`src/rtl/mips_pkg.sv`:
```
// Shared types and default constants for the MIPS fetch stage.
`timescale 1ns/1ps
package mips_pkg;

  typedef enum logic [1:0] {
    BOOT,
    RUN,
    HALT
  } fetch_state_t;

  typedef enum logic [2:0] {
    SEQ,
    BR,
    J,
    JR,
    EXC
  } npc_sel_t;

  localparam logic [31:0] DEF_RESET_PC   = 32'h0000_0000;
  localparam logic [31:0] DEF_NOP_WORD   = 32'h0000_0000;
  localparam logic [31:0] DEF_EXC_VECTOR = 32'h0000_0080;

  // Region bits come from the PC+4 of the jump instruction itself.
  function automatic logic [31:0] jump_addr(input logic [3:0]  pc4_hi,
                                            input logic [27:0] target28);
    return {pc4_hi, target28};
  endfunction

endpackage

```
`src/rtl/next_pc_sel.sv`:
```
// Combinational next-PC priority mux: jr > jump > branch > sequential.
// With PC_ALIGN_CHECK_EN defined a misaligned jr selects the exception vector.
`timescale 1ns/1ps
module next_pc_sel
  import mips_pkg::*;
#(
  parameter logic [31:0] EXC_VECTOR = DEF_EXC_VECTOR
) (
  input  logic [31:0] pc,
  input  logic [3:0]  pc4_hi,
  input  logic        branch_taken,
  input  logic [31:0] branch_target,
  input  logic        jump,
  input  logic [27:0] jump_target28,
  input  logic        jr,
  input  logic [31:0] jr_target,
  output npc_sel_t    sel,
  output logic [31:0] seq_pc,
  output logic [31:0] next_pc
);

  logic [31:0] jr_addr;
  logic        jr_bad;

  assign seq_pc = pc + 32'd4;

`ifdef PC_ALIGN_CHECK_EN
  assign jr_addr = jr_target;
  assign jr_bad  = (jr_target[1:0] != 2'b00);
`else
  // Without the trap, the low bits are simply dropped.
  assign jr_addr = jr_target & 32'hFFFF_FFFC;
  assign jr_bad  = 1'b0;
`endif

  always_comb begin
    if (jr)                sel = jr_bad ? EXC : JR;
    else if (jump)         sel = J;
    else if (branch_taken) sel = BR;
    else                   sel = SEQ;
  end

  always_comb begin
    case (sel)
      JR:      next_pc = jr_addr;
      J:       next_pc = jump_addr(pc4_hi, jump_target28);
      BR:      next_pc = branch_target;
      EXC:     next_pc = EXC_VECTOR;
      default: next_pc = seq_pc;
    endcase
  end

endmodule

```
`src/rtl/if_pc_stage.sv`:
```
// MIPS IF stage: PC register, IF/ID pipeline register and BOOT/RUN/HALT fetch FSM.
// Optional misaligned-jr trap (align_err, EXC_VECTOR) enabled by defining PC_ALIGN_CHECK_EN.
`timescale 1ns/1ps
module if_pc_stage
  import mips_pkg::*;
#(
  parameter logic [31:0] RESET_PC   = DEF_RESET_PC,
  parameter logic [31:0] NOP_WORD   = DEF_NOP_WORD,
  parameter logic [31:0] EXC_VECTOR = DEF_EXC_VECTOR
) (
  input  logic        clk,
  input  logic        rst_n,
  output logic [31:0] imem_addr,
  input  logic [31:0] imem_rdata,
  input  logic        stall,
  input  logic        flush,
  input  logic        branch_taken,
  input  logic [31:0] branch_target,
  input  logic        jump,
  input  logic [27:0] jump_target28,
  input  logic        jr,
  input  logic [31:0] jr_target,
  input  logic        halt,
  output logic [31:0] pc,
  output logic [31:0] ifid_instr,
  output logic [31:0] ifid_pc4,
  output logic        ifid_valid,
  output logic        halted,
  output logic        align_err
);

  // state | meaning
  // BOOT  | first cycle after reset; pc held, IF/ID bubble
  // RUN   | normal fetch with stall/redirect/flush handling
  // HALT  | pc frozen, IF/ID bubble; left only through reset

  fetch_state_t state;
  npc_sel_t     sel;
  logic [31:0]  next_pc;
  logic [31:0]  seq_pc;
  logic         redirect;

  next_pc_sel #(
    .EXC_VECTOR(EXC_VECTOR)
  ) u_next_pc_sel (
    .pc            (pc),
    .pc4_hi        (ifid_pc4[31:28]),
    .branch_taken  (branch_taken),
    .branch_target (branch_target),
    .jump          (jump),
    .jump_target28 (jump_target28),
    .jr            (jr),
    .jr_target     (jr_target),
    .sel           (sel),
    .seq_pc        (seq_pc),
    .next_pc       (next_pc)
  );

  assign imem_addr = pc;
  assign redirect  = (sel != SEQ);

  always_ff @(posedge clk or negedge rst_n) begin
    if (!rst_n) begin
      state      <= BOOT;
      pc         <= RESET_PC;
      ifid_instr <= NOP_WORD;
      ifid_pc4   <= 32'd0;
      ifid_valid <= 1'b0;
      halted     <= 1'b0;
    end else begin
      case (state)
        BOOT: begin
          state      <= RUN;
          ifid_instr <= NOP_WORD;
          ifid_valid <= 1'b0;
        end
        RUN: begin
          if (halt) begin
            state      <= HALT;
            halted     <= 1'b1;
            ifid_instr <= NOP_WORD;
            ifid_valid <= 1'b0;
          end else if (!stall) begin
            pc <= next_pc;
            // No delay slot: the wrong-path fetch is squashed, pc4 left as is.
            if (redirect || flush) begin
              ifid_instr <= NOP_WORD;
              ifid_valid <= 1'b0;
            end else begin
              ifid_instr <= imem_rdata;
              ifid_pc4   <= seq_pc;
              ifid_valid <= 1'b1;
            end
          end
        end
        HALT: begin
          halted     <= 1'b1;
          ifid_instr <= NOP_WORD;
          ifid_valid <= 1'b0;
        end
        default: state <= BOOT;
      endcase
    end
  end

`ifdef PC_ALIGN_CHECK_EN
  always_ff @(posedge clk or negedge rst_n) begin
    if (!rst_n) align_err <= 1'b0;
    else        align_err <= (state == RUN) && !halt && !stall && (sel == EXC);
  end
`else
  assign align_err = 1'b0;
`endif

  a_one_redirect : assert property (@(posedge clk) disable iff (!rst_n)
    ifid_valid |-> $onehot0({jr, jump, branch_taken}));

endmodule

```
`config.mk`:
```
export PLATFORM = asap7
export DESIGN_NAME = if_pc_stage
export DESIGN_NICKNAME = d
export VERILOG_FILES = /design/src/rtl/mips_pkg.sv /design/src/rtl/next_pc_sel.sv /design/src/rtl/if_pc_stage.sv
export SDC_FILE = /design/constraint.sdc
export NUM_CORES = 1
export LEC_CHECK = 0
export BUFFER_PORTS_ARGS = -buffer_cell BUFx4_ASAP7_75t_R
export CAP_MARGIN = 20
export CORE_MARGIN = 2
export CORE_UTILIZATION = 30
export CORNER = TC
export CTS_BUF_LIST = BUFx4_ASAP7_75t_R BUFx8_ASAP7_75t_R BUFx16f_ASAP7_75t_R
export CTS_CLUSTER_DIAMETER = 25
export CTS_CLUSTER_SIZE = 28
export DETAILED_ROUTE_END_ITERATION = 8
export GPL_TIMING_DRIVEN = 0
export PLACE_DENSITY = 0.56
export REMOVE_ABC_BUFFERS = 1
export SYNTH_ARGS = -nofsm -noshare
export SYNTH_HDL_FRONTEND = slang
export SYNTH_SLANG_ARGS = --single-unit
```
`constraint.sdc`:
```
# times in ps, capacitances in fF
create_clock -name clk -period 390 [get_ports clk]
set_clock_uncertainty 10 [all_clocks]
set_input_delay 39 -clock clk [delete_from_list [all_inputs] [get_ports clk]]
set_output_delay 39 -clock clk [all_outputs]
set_load 5 [all_outputs]
```
After elaboration in Yosys (flattened, before gate mapping)
Index checks and enable logic that the tools add are counted.
- add/subtract/negate cells: 1
- $mul: 0
- div/mod/pow operators: 0
- order comparisons: 0
- equality and inequality tests: 8
- shift-type cells: 0
- mux-type cells: 16
- bitwise logic cells: 4
- reductions and logical operators: 11
- operators with widths (kind ; number):
    32-bit case mux with 4 select lines ; 1
    32-bit two-way mux ; 3
    32-bit case mux with 2 select lines ; 1
    32-bit by 3-bit adder with 32-bit output (second input constant) ; 1
    3-bit by 2-bit == test with 1-bit output (second input constant) ; 2
    3-bit two-way mux ; 2
    2-bit case mux with 3 select lines ; 1
    2-bit AND reduction ; 3
    1-bit two-way mux ; 5
    1-bit NOT ; 4
    1-bit case mux with 2 select lines ; 2
    4-bit AND reduction ; 1
    2-bit nonzero test ; 2
    3-bit by 1-bit == test with 1-bit output (second input constant) ; 1
    3-bit == test (second input constant) ; 1
    3-bit inequality test (second input constant) ; 1
    3-bit AND reduction ; 1
    3-bit nonzero test ; 1
    2-bit by 1-bit == test with 1-bit output (second input constant) ; 1
    2-bit == test (second input constant) ; 1
    2-bit logical NOT ; 1
    2-bit two-way mux ; 1
    2-bit inequality test (second input constant) ; 1
    2-bit OR reduction ; 1
    1-bit logical OR ; 1
- register bits after elaboration: 100
- latch bits: 0
- memory bits (writable): 0
- memory bits (read-only): 0
- input port bits: 132
- output and inout port bits: 131
- word-level logic and storage cells: 46
- memories kept: 0

Depth between registers and ports, before layout
- depth after elaboration: 9
- gate-level depth with buffers: 7
- gate-level depth less buffers: 5

Hierarchy
A second synthesis with hierarchy kept.
- cell total of the unflattened synthesis: 801
- area, all modules: 102.629 sq um
- modules (own cells, without submodules) (module ; times used ; cells an instance ; area each (sq um) ; sequential area each (sq um)):
    if_pc_stage ; 1 ; 499 ; 68.774 ; 37.908
    next_pc_sel ; 1 ; 302 ; 33.855 ; 0.000

Worst setup path before layout
No wires, ideal clock.
- kind: register -> register
- from: reg pc[6] (netlist: imem_addr[6])
- to: reg pc[31] (netlist: imem_addr[31])
- setup time: 27.6 ps
- arrival time: 314.9 ps
- required time: 352.4 ps
- path slack: 37.5 ps
- stages on the path, launching flop included: 7
- path buffers: 1
- clock period less this slack: 352.5 ps
- path through: DFFASRHQNx1 -> OR5x1 -> BUFx6f -> OR4x2 -> OR5x1 -> AO21x1 -> AOI22x1
- cells in the longest elaborated chain, start to end: 2
- RTL lines (element ; line ; RTL):
    start, declared ; if_pc_stage.sv:24 ; output logic [31:0] pc,
    start signal, assigned ; if_pc_stage.sv:84 ; pc <= next_pc;
    32-bit by 3-bit adder with 32-bit output ; next_pc_sel.sv:25 ; assign seq_pc = pc + 32'd4;
    32-bit case mux with 4 select lines ; next_pc_sel.sv:44 ; case (sel)
No other way between the ends.
A chain may end at the register's enable or synchronous reset.

Final worst setup path
- from: reg pc[4] (netlist: imem_addr[4])
- to: reg pc[31] (netlist: imem_addr[31])
Same word-level chain as after synthesis.

==> impl_metrics.env <==
export IMPL_die_h_um=21.00
export IMPL_synth_top_area_share_pct=43.70
export IMPL_hpwl_mm=2.200
export IMPL_period_share_pct=97.84
export IMPL_grt_pass1_vias=7125
export IMPL_power_density_nw_per_um2=12610
export IMPL_grt_first_pass_wirelength_mm=4.353
export IMPL_crit_chain="OR5x2 -> OR4x2 -> OR5x1 -> AO21x1 -> AOI22x1"
export IMPL_final_cell_mix="268 x BUFx4, 132 x INVx1, 100 x DFFASRHQNx1, 100 x TIEHIx1, 53 x AO32x1"
export IMPL_rsz0062_at_grt="no"
export IMPL_numCtsBuffers=9
export IMPL_worstPathRequired_ps=429
export IMPL_placed_cells=1070
export IMPL_slowest_delay_ps=81
export IMPL_nets=1150
export IMPL_synth_top_cell_by_area="DFFASRHQNx1"
export IMPL_hold_class="in2async"
export IMPL_start_util_pct=30.66
export IMPL_grt_usage_pct=7.975
export IMPL_slew_headroom_pct=2.488
export IMPL_synth_cell_types=33
export IMPL_avgViaCountPerCell=6.931
export IMPL_p_leak_nw=98.99
export IMPL_fin_util_pct=43.51
export IMPL_syn_area_um2=86.74
export IMPL_cap_violations=0
export IMPL_drc_errors=0
export IMPL_crit_family="simple AND/OR/NAND/NOR gates"
export IMPL_synth_seq_cells=100
export IMPL_area_delta_synth_final_pct=41.92
export IMPL_cts_tree="done"
export IMPL_insertion_delay_ps=71
export IMPL_drt_total_wl_mm=3.040
export IMPL_core_area_um2=282.9
export IMPL_drt_pre_antenna_iters=3
export IMPL_cts_root_buf="BUFx4"
export IMPL_outcome="finished clean"
export IMPL_total_power_mw=1.552
export IMPL_fp_dieArea_um2=441.1
export IMPL_avgSynthCellArea_um2=0.1312
export IMPL_worstSetupStartpointType="flip-flop"
export IMPL_synthTopCellsByArea="DFFASRHQNx1 44%, AO32x1 7.1%, INVx1 6.7%"
export IMPL_route_vias_total=7950
export IMPL_critPathCaptureType="flip-flop"
export IMPL_port_buffers=259
export IMPL_dpl_worst_slack_ps=-156.7
export IMPL_path_buf_inv=0
export IMPL_ys_warn_count=1
export IMPL_rows=62
export IMPL_maxSlewViolCount=0
export IMPL_slowest_stage="DFFASRHQNx1"
export IMPL_ctsHtreeMaxLevel=3
export IMPL_cts_buffer_depth=2
export IMPL_clock_sinks=100
export IMPL_clkTransAtPathRegs_ps=33
export IMPL_drt_iter0_drc=225
export IMPL_routedWlPerCell_um=2.650
export IMPL_crit_type="reg2reg"
export IMPL_finalSetupViolCount=0
export IMPL_ys_seq_area_share_pct=43.70
export IMPL_arrival_ps=421
export IMPL_finalHoldViolCount=0
export IMPL_ant_nets=0
export IMPL_tightest_slew_ps=312.0
export IMPL_fmax_mhz=2621
export IMPL_peakVddDrop_mv=4.382
export IMPL_setup_slack_ps=8.421
export IMPL_netlist_instances=661
export IMPL_ios=263
export IMPL_grt_max_degree=101
export IMPL_cp_max_fo=9
export IMPL_die_w_um=21.00
export IMPL_nFillCells=1478
export IMPL_final_common_cell="BUFx4"
export IMPL_period_needed_ps=381.6
export IMPL_overflow=0
export IMPL_fin_cells=1147
export IMPL_drive_gt1_share_pct=42.52
export IMPL_gp_congestion=0.5550
export IMPL_diodes=0
-- worst paths after layout --
check / from / to / slack [ps] / depth (start not counted)
max: imem_addr[4]$_DFFE_PN0P_ / imem_addr[31]$_DFFE_PN0P_ / 8 / 5
min: rst_n / ifid_instr[11]$_DFFE_PN0P_ / 1 / 2
max reg2reg: imem_addr[4]$_DFFE_PN0P_ / imem_addr[31]$_DFFE_PN0P_ / 8 / 5
min reg2reg: ifid_pc4[8]$_DFFE_PN0P_ / ifid_pc4[8]$_DFFE_PN0P_ / 45 / 1
max in group asynchronous: rst_n / imem_addr[22]$_DFFE_PN0P_ / 274 / 2
min in group clk: jr_target[8] / imem_addr[8]$_DFFE_PN0P_ / 3 / 4
-- where the power goes --
| part | internal, mW | total, mW | leakage, nW | switching, mW |
|---|---|---|---|---|
| clock | 0.0615 | 0.180 | 2.14 | 0.119 |
| sequential | 0.368 | 0.446 | 15.9 | 0.0777 |
| combinational | 0.416 | 0.926 | 81.0 | 0.511 |
-- layout make-up --
type                    instances  area [um2]  share of cell area [%]
flip-flops and latches        100       37.91                   30.79
multi-input cells             352       37.49                   30.45
repair buffers                322       31.51                   25.60
inverters                     132       5.774                   4.690
tie cells                     101       4.418                   3.589
well taps                     124       3.616                   2.937
clock inverters                 6       1.298                   1.054
clock buffers                  10       1.094                  0.8883
-- kinds of logic after synthesis --
logic type             after synthesis  synth area share, %
AND/OR/NAND/NOR                    152                16.19
buffers and inverters              208                13.36
XOR/XNOR                             8                1.496
flip-flops                         100                43.70
AO/OA/AOI/OAI                      191                25.15
other                                2               0.1009
-- synthesized netlist by cell type, drive strengths merged --
master and n:
OAI21 9, XNOR2 8, NAND2 10, TIELO 1, OA21 15, OR5 2
OR2 21, TIEHI 1, AND4 4, AO221 27, AO21 51, OR3 40
BUF 76, INV 132, NOR3 4, AND2 35, AO32 53, AOI21 5
OR4 10, NOR2 11, AND3 14, OA211 10, NAND3 1, AOI22 9
AO22 12, DFFASRHQN 100
-- through the flow --
stage / hold slack (ps) / cell area, um2 / setup TNS (ps)
floorplan: 7.837 / 85.25 / -1012
global placement: 47.10 / 115.3 / -7214
detailed placement: 47.64 / 115.8 / -6834
CTS: 0.5146 / 121.5 / 0
global route: 0.1069 / 123.1 / 0
finish: 1.250 / 123.1 / 0
-- registers in the layout, indices dropped and copies added, names as in the netlist --
register,count
ifid_valid,1
state,2
ifid_pc4,32
imem_addr,32
halted,1
ifid_instr,32
-- routing by layer --
layer | vias up | GRT usage [%] | wire length (um)
M1 | 2866 | - | -
M3 | 558 | 13.94 | 1255
M5 | 0 | 2.395 | 139
M2 | 4417 | 17.64 | 1148
M7 | - | 0 | 0
M6 | 0 | 0 | 0
M4 | 109 | 5.561 | 496
-- timing repair --
action	CTS	global route
hold endpoints to repair	34	19
hold buffers	33	17
setup buffers	6	4
pin swaps	2	0
gates cloned	1	0
resized for setup	6	0
setup endpoints to repair	37	3
Power figures use the tool's default switching activity.
